==> config.mk <==
export PLATFORM = ihp-sg13g2
export DESIGN_NAME = vga_timing_gen_flat
export DESIGN_NICKNAME = d
export VERILOG_FILES = /design/src/rtl/vga_timing_gen_pkg.sv /design/src/rtl/vga_timing_gen_if.sv /design/src/rtl/vga_timing_gen_axis_counter.sv /design/src/rtl/vga_timing_gen.sv /design/src/flat_wrapper.sv
export SDC_FILE = /design/constraint.sdc
export NUM_CORES = 1
export LEC_CHECK = 0
export BUFFER_PORTS_ARGS = -buffer_cell sg13g2_buf_4
export CAP_MARGIN = 10
export CELL_PAD_IN_SITES_DETAIL_PLACEMENT = 1
export CELL_PAD_IN_SITES_GLOBAL_PLACEMENT = 1
export CORE_MARGIN = 20
export CORE_UTILIZATION = 40
export CTS_BUF_LIST = sg13g2_buf_8
export CTS_CLUSTER_SIZE = 8
export DETAILED_ROUTE_END_ITERATION = 10
export PLACE_DENSITY = 0.76
export SKIP_CTS_REPAIR_TIMING = 1
export SYNTH_ARGS = -nofsm -noshare
export SYNTH_HDL_FRONTEND = slang
export SYNTH_HIERARCHICAL = 1
export SYNTH_SLANG_ARGS = --single-unit
==> constraint.sdc <==
create_clock -name pix_clk -period 3.4 [get_ports pix_clk]
set_clock_uncertainty 0.2 [all_clocks]
set_input_delay 0.51 -clock pix_clk [delete_from_list [all_inputs] [get_ports pix_clk]]
set_output_delay 0.51 -clock pix_clk [all_outputs]
set_load 0.05 [all_outputs]
==> src/rtl/vga_timing_gen_pkg.sv <==
// Shared constants and types for the VGA raster timing generator.
// Default 640x480@60 geometry plus the swap-control state encoding.
package vga_timing_gen_pkg;

  localparam int DEF_W_VIS       = 640;
  localparam int DEF_H_VIS       = 480;
  localparam int DEF_H_TOTAL     = 640 + 16 + 96 + 48;
  localparam int DEF_V_TOTAL     = 480 + 10 + 2 + 33;
  localparam int DEF_HSYNC_START = 640 + 16;
  localparam int DEF_HSYNC_END   = 640 + 16 + 96 - 1;
  localparam int DEF_VSYNC_START = 480 + 10;
  localparam int DEF_VSYNC_END   = 480 + 10 + 2 - 1;

  typedef enum logic {
    SW_IDLE = 1'b0,
    SW_PEND = 1'b1
  } swap_state_t;

  // Counter width able to hold 0..n-1, never narrower than one bit.
  function automatic int cnt_w(input int n);
    return (n > 1) ? $clog2(n) : 1;
  endfunction

endpackage

==> src/rtl/vga_timing_gen_if.sv <==
// Raster timing bundle: the generator drives timing/status, the draw engine drives swap_req.
interface vga_timing_gen_if
  import vga_timing_gen_pkg::*;
  #(
    parameter int HC_W   = cnt_w(DEF_H_TOTAL),
    parameter int VC_W   = cnt_w(DEF_V_TOTAL),
    parameter int FCNT_W = 16
  ) ();

  logic              swap_req;
  logic [HC_W-1:0]   h_cnt;
  logic [VC_W-1:0]   v_cnt;
  logic              h_sync;
  logic              v_sync;
  logic              video_active;
  logic              line_start;
  logic              frame_start;
  logic              vblank_start;
  logic              fb_sel;
  logic              swap_pending;
  logic              swap_ack;
  logic [FCNT_W-1:0] frame_cnt;

  modport master (
    input  swap_req,
    output h_cnt, v_cnt, h_sync, v_sync, video_active,
    output line_start, frame_start, vblank_start,
    output fb_sel, swap_pending, swap_ack, frame_cnt
  );

  modport slave (
    output swap_req,
    input  h_cnt, v_cnt, h_sync, v_sync, video_active,
    input  line_start, frame_start, vblank_start,
    input  fb_sel, swap_pending, swap_ack, frame_cnt
  );

endinterface

==> src/rtl/vga_timing_gen_axis_counter.sv <==
// Wrapping 0..MAX-1 counter; exposes the next value so decode can be registered with zero skew.
module vga_axis_counter #(
  parameter int MAX = 800,
  parameter int W   = 10
) (
  input  logic         pix_clk,
  input  logic         prst,
  input  logic         i_inc,
  output logic [W-1:0] o_cnt,
  output logic [W-1:0] o_nxt,
  output logic         o_wrap
);

  logic [W-1:0] r_cnt;
  logic         w_last;

  always_comb begin
    w_last = (r_cnt == W'(MAX - 1));
    o_wrap = i_inc && w_last;
    if (!i_inc)      o_nxt = r_cnt;
    else if (w_last) o_nxt = '0;
    else             o_nxt = r_cnt + W'(1);
  end

  always_ff @(posedge pix_clk or posedge prst) begin
    if (prst) r_cnt <= '0;
    else      r_cnt <= o_nxt;
  end

  assign o_cnt = r_cnt;

endmodule

==> src/rtl/vga_timing_gen.sv <==
// VGA raster timing source with tear-free front/back framebuffer swap at start of vertical blank.
// Every flag is decoded from the counters' next value and registered alongside them.
module vga_timing_gen
  import vga_timing_gen_pkg::*;
  #(
    parameter int W_VIS         = DEF_W_VIS,
    parameter int H_VIS         = DEF_H_VIS,
    parameter int H_FRONT_PORCH = 16,
    parameter int H_SYNC_PULSE  = 96,
    parameter int H_BACK_PORCH  = 48,
    parameter int V_FP          = 10,
    parameter int V_SYNC        = 2,
    parameter int V_BP          = 33,
    parameter int FCNT_W        = 16
  ) (
    input  logic             pix_clk,
    input  logic             prst,
    vga_timing_gen_if.master vga
  );

  localparam int H_TOTAL     = W_VIS + H_FRONT_PORCH + H_SYNC_PULSE + H_BACK_PORCH;
  localparam int V_TOTAL     = H_VIS + V_FP + V_SYNC + V_BP;
  localparam int HC_W        = cnt_w(H_TOTAL);
  localparam int VC_W        = cnt_w(V_TOTAL);
  localparam int HSYNC_START = W_VIS + H_FRONT_PORCH;
  localparam int HSYNC_END   = HSYNC_START + H_SYNC_PULSE - 1;
  localparam int VSYNC_START = H_VIS + V_FP;
  localparam int VSYNC_END   = VSYNC_START + V_SYNC - 1;

  logic [HC_W-1:0]   w_h_cnt, w_h_nxt;
  logic [VC_W-1:0]   w_v_cnt, w_v_nxt;
  logic              w_h_wrap, w_v_wrap;

  logic              w_hsync_n_p0, w_vsync_n_p0, w_active_p0;
  logic              w_line_p0, w_frame_p0, w_vblank_p0;

  logic              r_hsync_n_p1, r_vsync_n_p1, r_active_p1;
  logic              r_line_p1, r_frame_p1, r_vblank_p1;
  logic [FCNT_W-1:0] r_frame_cnt;

  swap_state_t       r_sw_state, w_sw_state_nxt;
  logic              w_do_swap, w_swap_pending;
  logic              r_fb_sel, r_swap_ack;

  vga_axis_counter #(.MAX(H_TOTAL), .W(HC_W)) u_h_cnt (
    .pix_clk (pix_clk),
    .prst    (prst),
    .i_inc   (1'b1),
    .o_cnt   (w_h_cnt),
    .o_nxt   (w_h_nxt),
    .o_wrap  (w_h_wrap)
  );

  vga_axis_counter #(.MAX(V_TOTAL), .W(VC_W)) u_v_cnt (
    .pix_clk (pix_clk),
    .prst    (prst),
    .i_inc   (w_h_wrap),
    .o_cnt   (w_v_cnt),
    .o_nxt   (w_v_nxt),
    .o_wrap  (w_v_wrap)
  );

  // Stage p0: decode the position the counters are about to take
  always_comb begin
    w_hsync_n_p0 = !((w_h_nxt >= HC_W'(HSYNC_START)) && (w_h_nxt <= HC_W'(HSYNC_END)));
    w_vsync_n_p0 = !((w_v_nxt >= VC_W'(VSYNC_START)) && (w_v_nxt <= VC_W'(VSYNC_END)));
    w_active_p0  = (w_h_nxt < HC_W'(W_VIS)) && (w_v_nxt < VC_W'(H_VIS));
    w_line_p0    = (w_h_nxt == '0);
    w_frame_p0   = w_line_p0 && (w_v_nxt == '0);
    w_vblank_p0  = w_line_p0 && (w_v_nxt == VC_W'(H_VIS));
  end

  // Stage p1: flags registered on the same edge as the counters
  always_ff @(posedge pix_clk or posedge prst) begin
    if (prst) begin
      r_hsync_n_p1 <= 1'b1;
      r_vsync_n_p1 <= 1'b1;
      r_active_p1  <= 1'b1;
      r_line_p1    <= 1'b0;
      r_frame_p1   <= 1'b0;
      r_vblank_p1  <= 1'b0;
      r_frame_cnt  <= '0;
    end else begin
      r_hsync_n_p1 <= w_hsync_n_p0;
      r_vsync_n_p1 <= w_vsync_n_p0;
      r_active_p1  <= w_active_p0;
      r_line_p1    <= w_line_p0;
      r_frame_p1   <= w_frame_p0;
      r_vblank_p1  <= w_vblank_p0;
      if (w_v_wrap) r_frame_cnt <= r_frame_cnt + FCNT_W'(1);
    end
  end

  // Swap control: state register together with the buffer select and ack it drives
  always_ff @(posedge pix_clk or posedge prst) begin
    if (prst) begin
      r_sw_state <= SW_IDLE;
      r_fb_sel   <= 1'b0;
      r_swap_ack <= 1'b0;
    end else begin
      r_sw_state <= w_sw_state_nxt;
      r_fb_sel   <= r_fb_sel ^ w_do_swap;
      r_swap_ack <= w_do_swap;
    end
  end

  // A request on the vblank edge itself is executed there rather than held for a frame
  always_comb begin
    w_sw_state_nxt = r_sw_state;
    if (w_vblank_p0)       w_sw_state_nxt = SW_IDLE;
    else if (vga.swap_req) w_sw_state_nxt = SW_PEND;
  end

  always_comb begin
    w_swap_pending = (r_sw_state == SW_PEND);
    w_do_swap      = w_vblank_p0 && (w_swap_pending || vga.swap_req);
  end

  assign vga.h_cnt        = w_h_cnt;
  assign vga.v_cnt        = w_v_cnt;
  assign vga.h_sync       = r_hsync_n_p1;
  assign vga.v_sync       = r_vsync_n_p1;
  assign vga.video_active = r_active_p1;
  assign vga.line_start   = r_line_p1;
  assign vga.frame_start  = r_frame_p1;
  assign vga.vblank_start = r_vblank_p1;
  assign vga.fb_sel       = r_fb_sel;
  assign vga.swap_pending = w_swap_pending;
  assign vga.swap_ack     = r_swap_ack;
  assign vga.frame_cnt    = r_frame_cnt;

endmodule

==> src/flat_wrapper.sv <==
// flat-port wrapper written by rule: the top's interface ports become plain ports
module vga_timing_gen_flat import vga_timing_gen_pkg::*;
#(
    parameter int W_VIS         = DEF_W_VIS,
    parameter int H_VIS         = DEF_H_VIS,
    parameter int H_FRONT_PORCH = 16,
    parameter int H_SYNC_PULSE  = 96,
    parameter int H_BACK_PORCH  = 48,
    parameter int V_FP          = 10,
    parameter int V_SYNC        = 2,
    parameter int V_BP          = 33,
    parameter int FCNT_W        = 16
  )
  (pix_clk, prst, vga_swap_req, vga_h_cnt, vga_v_cnt, vga_h_sync, vga_v_sync, vga_video_active, vga_line_start, vga_frame_start, vga_vblank_start, vga_fb_sel, vga_swap_pending, vga_swap_ack, vga_frame_cnt);
  vga_timing_gen_if #(.HC_W(10), .VC_W(10), .FCNT_W(FCNT_W)) vga_i ();
  input  logic pix_clk;
  input  logic prst;
  input wire logic [$bits(vga_i.swap_req)-1:0] vga_swap_req;
  output wire logic [$bits(vga_i.h_cnt)-1:0] vga_h_cnt;
  output wire logic [$bits(vga_i.v_cnt)-1:0] vga_v_cnt;
  output wire logic [$bits(vga_i.h_sync)-1:0] vga_h_sync;
  output wire logic [$bits(vga_i.v_sync)-1:0] vga_v_sync;
  output wire logic [$bits(vga_i.video_active)-1:0] vga_video_active;
  output wire logic [$bits(vga_i.line_start)-1:0] vga_line_start;
  output wire logic [$bits(vga_i.frame_start)-1:0] vga_frame_start;
  output wire logic [$bits(vga_i.vblank_start)-1:0] vga_vblank_start;
  output wire logic [$bits(vga_i.fb_sel)-1:0] vga_fb_sel;
  output wire logic [$bits(vga_i.swap_pending)-1:0] vga_swap_pending;
  output wire logic [$bits(vga_i.swap_ack)-1:0] vga_swap_ack;
  output wire logic [$bits(vga_i.frame_cnt)-1:0] vga_frame_cnt;
  assign vga_i.swap_req = vga_swap_req;
  assign vga_h_cnt = vga_i.h_cnt;
  assign vga_v_cnt = vga_i.v_cnt;
  assign vga_h_sync = vga_i.h_sync;
  assign vga_v_sync = vga_i.v_sync;
  assign vga_video_active = vga_i.video_active;
  assign vga_line_start = vga_i.line_start;
  assign vga_frame_start = vga_i.frame_start;
  assign vga_vblank_start = vga_i.vblank_start;
  assign vga_fb_sel = vga_i.fb_sel;
  assign vga_swap_pending = vga_i.swap_pending;
  assign vga_swap_ack = vga_i.swap_ack;
  assign vga_frame_cnt = vga_i.frame_cnt;
  vga_timing_gen #(.W_VIS(W_VIS), .H_VIS(H_VIS), .H_FRONT_PORCH(H_FRONT_PORCH), .H_SYNC_PULSE(H_SYNC_PULSE), .H_BACK_PORCH(H_BACK_PORCH), .V_FP(V_FP), .V_SYNC(V_SYNC), .V_BP(V_BP), .FCNT_W(FCNT_W)) u_core (.pix_clk(pix_clk), .prst(prst), .vga(vga_i));
endmodule
==> impl_metrics.json, run 1 <==
{
  "rrSetupSlack_ns": 0.50,
  "cts_buffers": 9,
  "drt-metal2-wl_um": 3760,
  "gp_congestion": 0.509,
  "fin_tns_setup_ns": 0,
  "slew_headroom_pct": 84.0,
  "whs_ns": 0.0894,
  "fmax_mhz": 344,
  "period_needed_ns": 2.90,
  "antenna_left": 0,
  "setup.worst_path.class": "reg2reg",
  "yosysUniqueCellTypes": 26,
  "critPathCapture": "u_core/vga.frame_cnt[15]$_DFFE_PP0P_",
  "first_pass_iters": 4,
  "status": "complete, no violations",
  "synth.top_cell.area_share_pct": 60.0,
  "grt_pass1_vias": 1669,
  "setup_violations": 0,
  "min_path_type": "reg2reg",
  "core_area_sq_um": 8670,
  "p_leak_nw": 260,
  "multiInputGateArea_sq_um": 1370,
  "drtIter0Drc": 62,
  "gr-usage-all-layers_pct": 5.60,
  "avgRoutedWirePerCell_um": 27.9,
  "diodes": 0,
  "grt_setup_unrepaired": "no",
  "maxCapViolCount": 0,
  "dr.max_layer_used": "Metal4",
  "clk_latency_ns": 0.17,
  "cp.required_ns": 3.25,
  "hold_viol_final": 0,
  "nNetsFinal": 252,
  "rr_endpoint": "u_core/vga.frame_cnt[15]$_DFFE_PP0P_",
  "holdPathStages": 1,
  "p_per_area_nw_per_um2": 282,
  "numPortBuffers": 47,
  "yosys.cell_count.top_type": "dfrbpq_1",
  "drv_fanout": 0,
  "ys_seq_area_share_pct": 60.0,
  "netlist_top_cells_area": "dfrbpq_1 60%, xnor2_1 9.1%, xor2_1 4.3%, nand2_1 3.4%, nand3_1 3.2%",
  "synth_warnings": 6,
  "synth_area_per_cell_sq_um": 20.0,
  "reg2regPathDepth": 10,
  "netlist_area_sq_um": 3670,
  "arrival_ns": 2.75,
  "cts_root_buf": "buf_8",
  "finalMaxSlewViolations": 0,
  "crit_top_cell": "nand3_1",
  "cts_buffer_depth": 2,
  "vias_per_cell": 6.03,
  "post-route-util_pct": 53.3,
  "worstPathMaxFanout": 8,
  "initial_core_util_pct": 42.4,
  "nFillCells": 557,
  "clock-sinks": 45,
  "io_pins": 48,
  "die_area_sq_um": 18400,
  "layout-drive-gt1-share_pct": 24.0,
  "vias": 1508,
  "slowest_stage": "nand4_1",
  "period_share_pct": 85.4,
  "grt_pass1_wl_um": 11100,
  "worst_slew_pin_slew_ns": 0.400,
  "row_count": 24,
  "tapCellCount": 0,
  "htree_levels": 3,
  "area_growth_pct": 25.7,
  "start_kind": "register",
  "end_kind": "register",
  "seq_area_sq_um": 2200,
  "wl_metal3_um": 3190,
  "drt_wl_total_um": 6960,
  "die_h_um": 136,
  "slowest_delay_ns": 0.39,
  "tritoncts": "built",
  "synth_commonest_cells": "45 x dfrbpq_1, 23 x xnor2_1, 17 x nand2_1, 13 x inv_1, 13 x nand3_1",
  "startpoint": "u_core/u_h_cnt/o_cnt[1]$_DFF_PP0_",
  "vdd_drop_max_mv": 1.70,
  "gr-total-overflow": 0,
  "crit_chain": "and4_1 > nand3_1 > nor3_1 > nand3_1 > nor4_1 > and2_1 > nand4_1 > nor4_2 > nand3_1 > xnor2_1",
  "synth_top_cell_by_area": "dfrbpq_1",
  "synth_cells": 184,
  "ys_ff_latch": 45,
  "grt_max_degree": 9,
  "synth_top_flop_cell": "dfrbpq_1",
  "fp.dieW_um": 136,
  "place_hpwl_um": 5520,
  "cts.clk_slew.worst_paths_ns": 0.03,
  "drc": 0,
  "r2r_start": "u_core/u_h_cnt/o_cnt[1]$_DFF_PP0_",
  "dr_wl_metal4_um": 12,
  "antenna_found_initial": 0
}
sequential cells by signal (all words and copies together), names as in the netlist:
| name | count |
|---|---|
| u_core/vga.frame_cnt | 16 |
| u_core/u_h_cnt/o_cnt | 10 |
| u_core/u_v_cnt/o_cnt | 10 |
| u_core/vga.fb_sel | 1 |
| u_core/vga.frame_start | 1 |
| u_core/vga.h_sync | 1 |
| u_core/vga.line_start | 1 |
| u_core/vga.swap_ack | 1 |
| u_core/vga.swap_pending | 1 |
| u_core/vga.v_sync | 1 |
| u_core/vga.vblank_start | 1 |
| u_core/vga.video_active | 1 |
cells by family after synthesis:
group | synth area share, %
xor+xnor | 13.4
simple gates | 21.9
buf+inv | 2.57
compound gates | 1.88
other cells | 0.198
flops | 60.0
where the power goes:
| group | switching (mW) | internal (mW) |
|---|---|---|
| Sequential | 0.0366 | 0.764 |
| Clock | 0.127 | 0.197 |
| Combinational | 0.117 | 0.0607 |
| Total | 0.280 | 1.02 |
per-stage QoR:
stage / setup WS, ns / instances / power, mW / area, sq um
after global placement: 0.639 / 238 / 0.984 / 4390
after detailed placement: 0.518 / 238 / 0.987 / 4390
after CTS: 0.506 / 250 / 1.31 / 4620
after global routing: 0.309 / 250 / 1.35 / 4620
after floorplan: 0.752 / 187 / 0.914 / 3690
final: 0.495 / 250 / 1.30 / 4620
layout make-up:
type	instances	share of cell area, %
Sequential cell	45	47.7
Multi-Input combinational cell	124	29.6
Timing Repair Buffer	52	15.6
Clock buffer	9	4.60
Inverter	13	1.53
Tie cell	4	0.629
Clock inverter	3	0.354
critical path: cells and delay by family, from the launching register on:
kind | cells | cell delay, ns
xor+xnor | 1 | 0.12
simple gates | 9 | 2.24
flops | 1 | 0.22
worst min path at each step:
stage,from,end,slack (ns)
global route,u_core/vga.frame_cnt[15]$_DFFE_PP0P_,u_core/vga.frame_cnt[15]$_DFFE_PP0P_,0.11
global placement,u_core/vga.frame_cnt[15]$_DFFE_PP0P_,u_core/vga.frame_cnt[15]$_DFFE_PP0P_,0.07
finish,u_core/vga.frame_cnt[12]$_DFFE_PP0P_,u_core/vga.frame_cnt[12]$_DFFE_PP0P_,0.09
CTS,u_core/vga.frame_cnt[12]$_DFFE_PP0P_,u_core/vga.frame_cnt[12]$_DFFE_PP0P_,0.1
floorplan,u_core/vga.fb_sel$_DFF_PP0_,u_core/vga.fb_sel$_DFF_PP0_,0.21
detailed placement,u_core/vga.frame_cnt[12]$_DFFE_PP0P_,u_core/vga.frame_cnt[12]$_DFFE_PP0P_,0.09
per-layer routing:
layer,GRT usage (%),vias up
Metal5,0,-
Metal4,0,0
Metal3,8.62,6
Metal2,14.5,710
Metal1,-,792
layout by cell type, fill, tap and decap left out:
cell and count:
or2_1 3, o21ai_1 4, tiehi 4, nand3_1 13
dfrbpq_1 45, nand2b_1 2, nor2_2 2, and4_1 4
and3_1 2, nor4_2 1, and2_1 2, nor2_1 9
nor2b_1 1, nor3_2 1, buf_1 5, inv_1 16
nand3b_1 1, xnor2_1 23, nand4_1 8, nor4_1 9
a21oi_1 2, xor2_1 11, or4_1 2, nand2_1 17
buf_4 47, nor3_1 6, a221oi_1 1, buf_8 9
Power figures use the tool's default switching activity.
==> inputs of run 2 (changes only) <==
- CORE_ASPECT_RATIO: default -> 0.8
==> impl_metrics.json, run 2 (synthesis results as in run 1) <==
{
  "drv_fanout": 0,
  "slowest_stage": "nand4_1",
  "core_area_sq_um": 8460,
  "post-route-util_pct": 54.6,
  "place_hpwl_um": 5580,
  "crit_top_cell": "nand3_1",
  "grt_pass1_wl_um": 11700,
  "min_path_type": "reg2reg",
  "grt_pass1_vias": 1716,
  "maxCapViolCount": 0,
  "first_pass_iters": 4,
  "antenna_left": 0,
  "grt_setup_unrepaired": "no",
  "start_kind": "register",
  "design_area_sq_um": 4620,
  "fin_tns_setup_ns": 0,
  "cts_root_buf": "buf_8",
  "die_area_sq_um": 18500,
  "tapCellCount": 0,
  "mostFrequentLayoutCells": "47 x buf_4, 45 x dfrbpq_1, 23 x xnor2_1",
  "gr-usage-all-layers_pct": 5.70,
  "vias": 1519,
  "area_growth_pct": 25.7,
  "clock-sinks": 45,
  "rr_endpoint": "u_core/vga.frame_cnt[10]$_DFFE_PP0P_",
  "dpl-instance-area_sq_um": 4390,
  "largest_reg_flops": 16,
  "status": "complete, no violations",
  "whs_ns": 0.0836,
  "p_per_area_nw_per_um2": 282,
  "rrSetupSlack_ns": 0.53,
  "worstPathMaxFanout": 8,
  "drc": 0,
  "end_kind": "register",
  "period_share_pct": 84.4,
  "htree_levels": 3,
  "diodes": 0,
  "worst_slew_pin_slew_ns": 0.392,
  "avgRoutedWirePerCell_um": 28.8,
  "nNetsFinal": 252,
  "hold_viol_final": 0,
  "period_needed_ns": 2.87,
  "cts_buffer_depth": 2,
  "gp_congestion": 0.531,
  "fp.dieW_um": 147,
  "fmax_mhz": 349,
  "cts.clk_slew.worst_paths_ns": 0.03,
  "cts_buffers": 9,
  "tritoncts": "built",
  "drt_wl_total_um": 7200,
  "crit_buf_inv": 0,
  "min-delay-start": "u_core/vga.fb_sel$_DFF_PP0_",
  "vdd_drop_max_mv": 5.22,
  "p_total_mw": 1.30,
  "gr-total-overflow": 0,
  "p_leak_nw": 248,
  "layout-drive-gt1-share_pct": 24.0,
  "r2r_start": "u_core/u_h_cnt/o_cnt[1]$_DFF_PP0_",
  "slew_headroom_pct": 84.3,
  "holdPathEnd": "u_core/vga.fb_sel$_DFF_PP0_",
  "reg2regPathDepth": 10,
  "row_count": 21,
  "io_pins": 48,
  "finalMaxSlewViolations": 0,
  "clk_latency_ns": 0.17,
  "cp.required_ns": 3.25,
  "die_h_um": 126,
  "final_common_cell": "buf_4",
  "numPortBuffers": 47,
  "crit_chain": "and4_1 > nand3_1 > nor3_1 > nand3_1 > nor4_1 > and2_1 > nand4_1 > nor3_1 > nand3_1 > xnor2_1",
  "antenna_found_initial": 0,
  "slowest_delay_ns": 0.38,
  "setup_violations": 0,
  "setup.worst_path.class": "reg2reg",
  "cp_top_family": "simple AND/OR/NAND/NOR gates",
  "drtIter0Drc": 32,
  "arrival_ns": 2.72,
  "holdPathStages": 1,
  "initial_core_util_pct": 43.4,
  "vias_per_cell": 6.08,
  "grt_max_degree": 9
}
-- run 2: layer usage --
metal	global-route usage [%]	routed length, um	up-vias
Metal5	0	0	-
Metal3	10.2	3490	9
Metal2	12.9	3680	718
Metal1	-	-	792
Metal4	0	36	0
-- run 2: layout make-up --
type / count / area [sq um]
fill: 540 / 3840
tie: 4 / 29.0
multi-input combinational: 124 / 1370
inverter: 13 / 70.8
clock buffer: 9 / 212
timing repair buffer: 52 / 719
clock inverter: 3 / 16.3
sequential: 45 / 2200
-- run 2: how the worst max path moves through the flow --
stage,startpoint,endpoint,cells past startpoint
finish,u_core/u_h_cnt/o_cnt[1]$_DFF_PP0_,u_core/vga.frame_cnt[10]$_DFFE_PP0P_,10
detailed placement,u_core/u_h_cnt/o_cnt[1]$_DFF_PP0_,u_core/vga.frame_cnt[10]$_DFFE_PP0P_,10
CTS,u_core/u_h_cnt/o_cnt[1]$_DFF_PP0_,u_core/vga.frame_cnt[10]$_DFFE_PP0P_,10
floorplan,u_core/u_h_cnt/o_cnt[1]$_DFF_PP0_,u_core/vga.frame_cnt[15]$_DFFE_PP0P_,11
global route,u_core/u_h_cnt/o_cnt[1]$_DFF_PP0_,u_core/vga.frame_cnt[10]$_DFFE_PP0P_,10
global placement,u_core/u_h_cnt/o_cnt[0]$_DFF_PP0_,u_core/vga.frame_cnt[15]$_DFFE_PP0P_,10
-- run 2: worst reg2reg max path, stage delays in order (launching register included) --
cell      delay (ns)
dfrbpq_1        0.22
and4_1          0.27
nand3_1         0.26
nor3_1          0.37
nand3_1         0.15
nor4_1          0.14
and2_1          0.21
nand4_1         0.38
nor3_1          0.27
nand3_1         0.16
xnor2_1         0.11
-- run 2: metrics by stage --
step | setup WS, ns | std cells
after floorplan | 0.752 | 187
after global placement | 0.667 | 238
after detailed placement | 0.532 | 238
after CTS | 0.515 | 250
after global routing | 0.224 | 250
final | 0.531 | 250
-- run 2: power by group --
| group | switching [mW] | total, mW | internal [mW] |
|---|---|---|---|
| combinational | 0.115 | 0.176 | 0.0606 |
| sequential | 0.0353 | 0.800 | 0.764 |
| clock | 0.131 | 0.328 | 0.197 |
| total | 0.281 | 1.30 | 1.02 |
==> inputs of run 3 (changes only) <==
- clock period: 3.4 -> 2.7 ns (I/O delays scaled with it)
==> impl_metrics.json, run 3 (synthesis results as in run 1) <==
{
  "slowest_stage": "and4_1",
  "hold_viol_final": 0,
  "instances_no_fill": 256,
  "die_h_um": 126,
  "fin_ws_ns": 0.226,
  "grt_max_degree": 9,
  "gr-total-overflow": 0,
  "power_frac_clock_pct": 24.9,
  "antenna_found_initial": 0,
  "status": "complete, no violations",
  "swShare_pct": 21.4,
  "rr_endpoint": "u_core/vga.fb_sel$_DFF_PP0_",
  "holdPathEnd": "u_core/vga.frame_cnt[15]$_DFFE_PP0P_",
  "vias": 1497,
  "period_share_pct": 91.6,
  "row_count": 21,
  "top_usage_layer": "Metal2",
  "grt_setup_unrepaired": "no",
  "drt_wl_total_um": 6920,
  "crit_buf_inv": 0,
  "slew_headroom_pct": 88.3,
  "cts_buffers": 9,
  "cp_top_family": "simple AND/OR/NAND/NOR gates",
  "start_kind": "register",
  "min_path_type": "reg2reg",
  "tritoncts": "built",
  "io_pins": 48,
  "drt-metal2-wl_um": 3470,
  "worst_slew_pin_slew_ns": 0.292,
  "drv_fanout": 0,
  "dp.cells": 242,
  "cts_buffer_depth": 2,
  "nFillCells": 531,
  "cp.required_ns": 2.54,
  "numPortBuffers": 47,
  "dr_wl_metal4_um": 0,
  "clock-sinks": 45,
  "die_area_sq_um": 18500,
  "period_needed_ns": 2.47,
  "design_area_sq_um": 4680,
  "mostFrequentLayoutCells": "49 x buf_4, 45 x dfrbpq_1, 23 x xnor2_1",
  "vias_per_cell": 5.85,
  "finalMaxSlewViolations": 0,
  "worstPathMaxFanout": 8,
  "r2r_start": "u_core/u_h_cnt/o_cnt[1]$_DFF_PP0_",
  "wl_metal3_um": 3440,
  "post-route-util_pct": 55.3,
  "grt_util_metal3_pct": 9.73,
  "core_area_sq_um": 8460,
  "gr-usage-all-layers_pct": 5.49,
  "setup_violations": 0,
  "fin_tns_setup_ns": 0,
  "antenna_left": 0,
  "gp_congestion": 0.524,
  "p_total_mw": 1.64,
  "cts.clk_slew.worst_paths_ns": 0.03,
  "grt_pass1_vias": 1752,
  "setup.worst_path.class": "reg2reg",
  "p_int_mw": 1.29,
  "grt_use_metal4_pct": 0,
  "maxCapViolCount": 0,
  "nNetsFinal": 258,
  "p_per_area_nw_per_um2": 350,
  "slowest_delay_ns": 0.27,
  "min-delay-start": "u_core/vga.frame_cnt[15]$_DFFE_PP0P_",
  "place_hpwl_um": 5550,
  "tapCellCount": 0,
  "area_growth_pct": 27.3,
  "seq_power_share_pct": 61.5,
  "clk_latency_ns": 0.17,
  "cts_root_buf": "buf_8",
  "p_leak_nw": 246,
  "drc": 0,
  "fp.dieW_um": 147,
  "htree_levels": 3,
  "first_pass_iters": 3,
  "arrival_ns": 2.32,
  "largest_reg_flops": 16,
  "metal2_usage_pct": 12.5,
  "grt_pass1_wl_um": 11400,
  "rrSetupSlack_ns": 0.23,
  "fmax_mhz": 404,
  "whs_ns": 0.0830,
  "end_kind": "register",
  "vdd_drop_max_mv": 2.19,
  "place_ws_ns": 0.210,
  "holdPathStages": 1,
  "initial_core_util_pct": 43.4,
  "power_frac_comb_pct": 13.6,
  "dpl-instance-area_sq_um": 4420,
  "layout-drive-gt1-share_pct": 24.2,
  "reg2regPathDepth": 11,
  "avgRoutedWirePerCell_um": 27.0,
  "drtIter0Drc": 37,
  "diodes": 0,
  "final_common_cell": "buf_4",
  "crit_chain": "and4_1 > nand3_1 > nor3_1 > nand3_1 > nor4_1 > and2_1 > nor2_1 > or2_1 > or4_1 > nor4_1 > xor2_1",
  "netSwitchingPower_mw": 0.351
}
==> run 3: worst max-delay path by stage <==
stage	from	end	slack (ns)	cells after the start
final	u_core/u_h_cnt/o_cnt[1]$_DFF_PP0_	u_core/vga.fb_sel$_DFF_PP0_	0.23	11
after global placement	u_core/u_h_cnt/o_cnt[0]$_DFF_PP0_	u_core/vga.frame_cnt[8]$_DFFE_PP0P_	0.29	10
after floorplan	u_core/u_h_cnt/o_cnt[1]$_DFF_PP0_	u_core/vga.frame_cnt[15]$_DFFE_PP0P_	0.05	11
after detailed placement	u_core/u_h_cnt/o_cnt[0]$_DFF_PP0_	u_core/vga.frame_cnt[10]$_DFFE_PP0P_	0.21	10
after global routing	u_core/u_h_cnt/o_cnt[0]$_DFF_PP0_	u_core/vga.fb_sel$_DFF_PP0_	0.006	11
after CTS	u_core/u_h_cnt/o_cnt[0]$_DFF_PP0_	u_core/vga.frame_cnt[10]$_DFFE_PP0P_	0.19	10
==> run 3: cell type report <==
class,count,area (sq um),area share [%]
repair buffers,58,777,16.6
clock inverters,3,16.3,0.349
clock buffers,9,212,4.54
flip-flops and latches,45,2200,47.1
inverters,13,70.8,1.51
tie cells,4,29.0,0.621
multi-input cells,124,1370,29.2
==> run 3: layer usage <==
layer / part of all wire (%) / vias to the layer above
Metal1: - / 803
Metal2: 50 / 694
Metal3: 50 / 0
Metal4: 0 / 0
Metal5: 0 / -
==> run 3: power by group through the flow <==
stage          sequential [mW]  combinational [mW]  clock [mW]
2_1_floorplan             1.08              0.0694           0
3_3_place_gp              1.01               0.222           0
3_5_place_dp              1.02               0.224           0
4_1_cts                   1.01               0.226       0.416
5_1_grt                   1.01               0.239       0.436
6_report                  1.01               0.222       0.408
==> run 3: worst reg2reg max path, stage delays in order (launching register included) <==
cell	delay, ns
dfrbpq_1	0.21
and4_1	0.27
nand3_1	0.15
nor3_1	0.23
nand3_1	0.13
nor4_1	0.15
and2_1	0.22
nor2_1	0.08
or2_1	0.13
or4_1	0.22
nor4_1	0.21
xor2_1	0.14
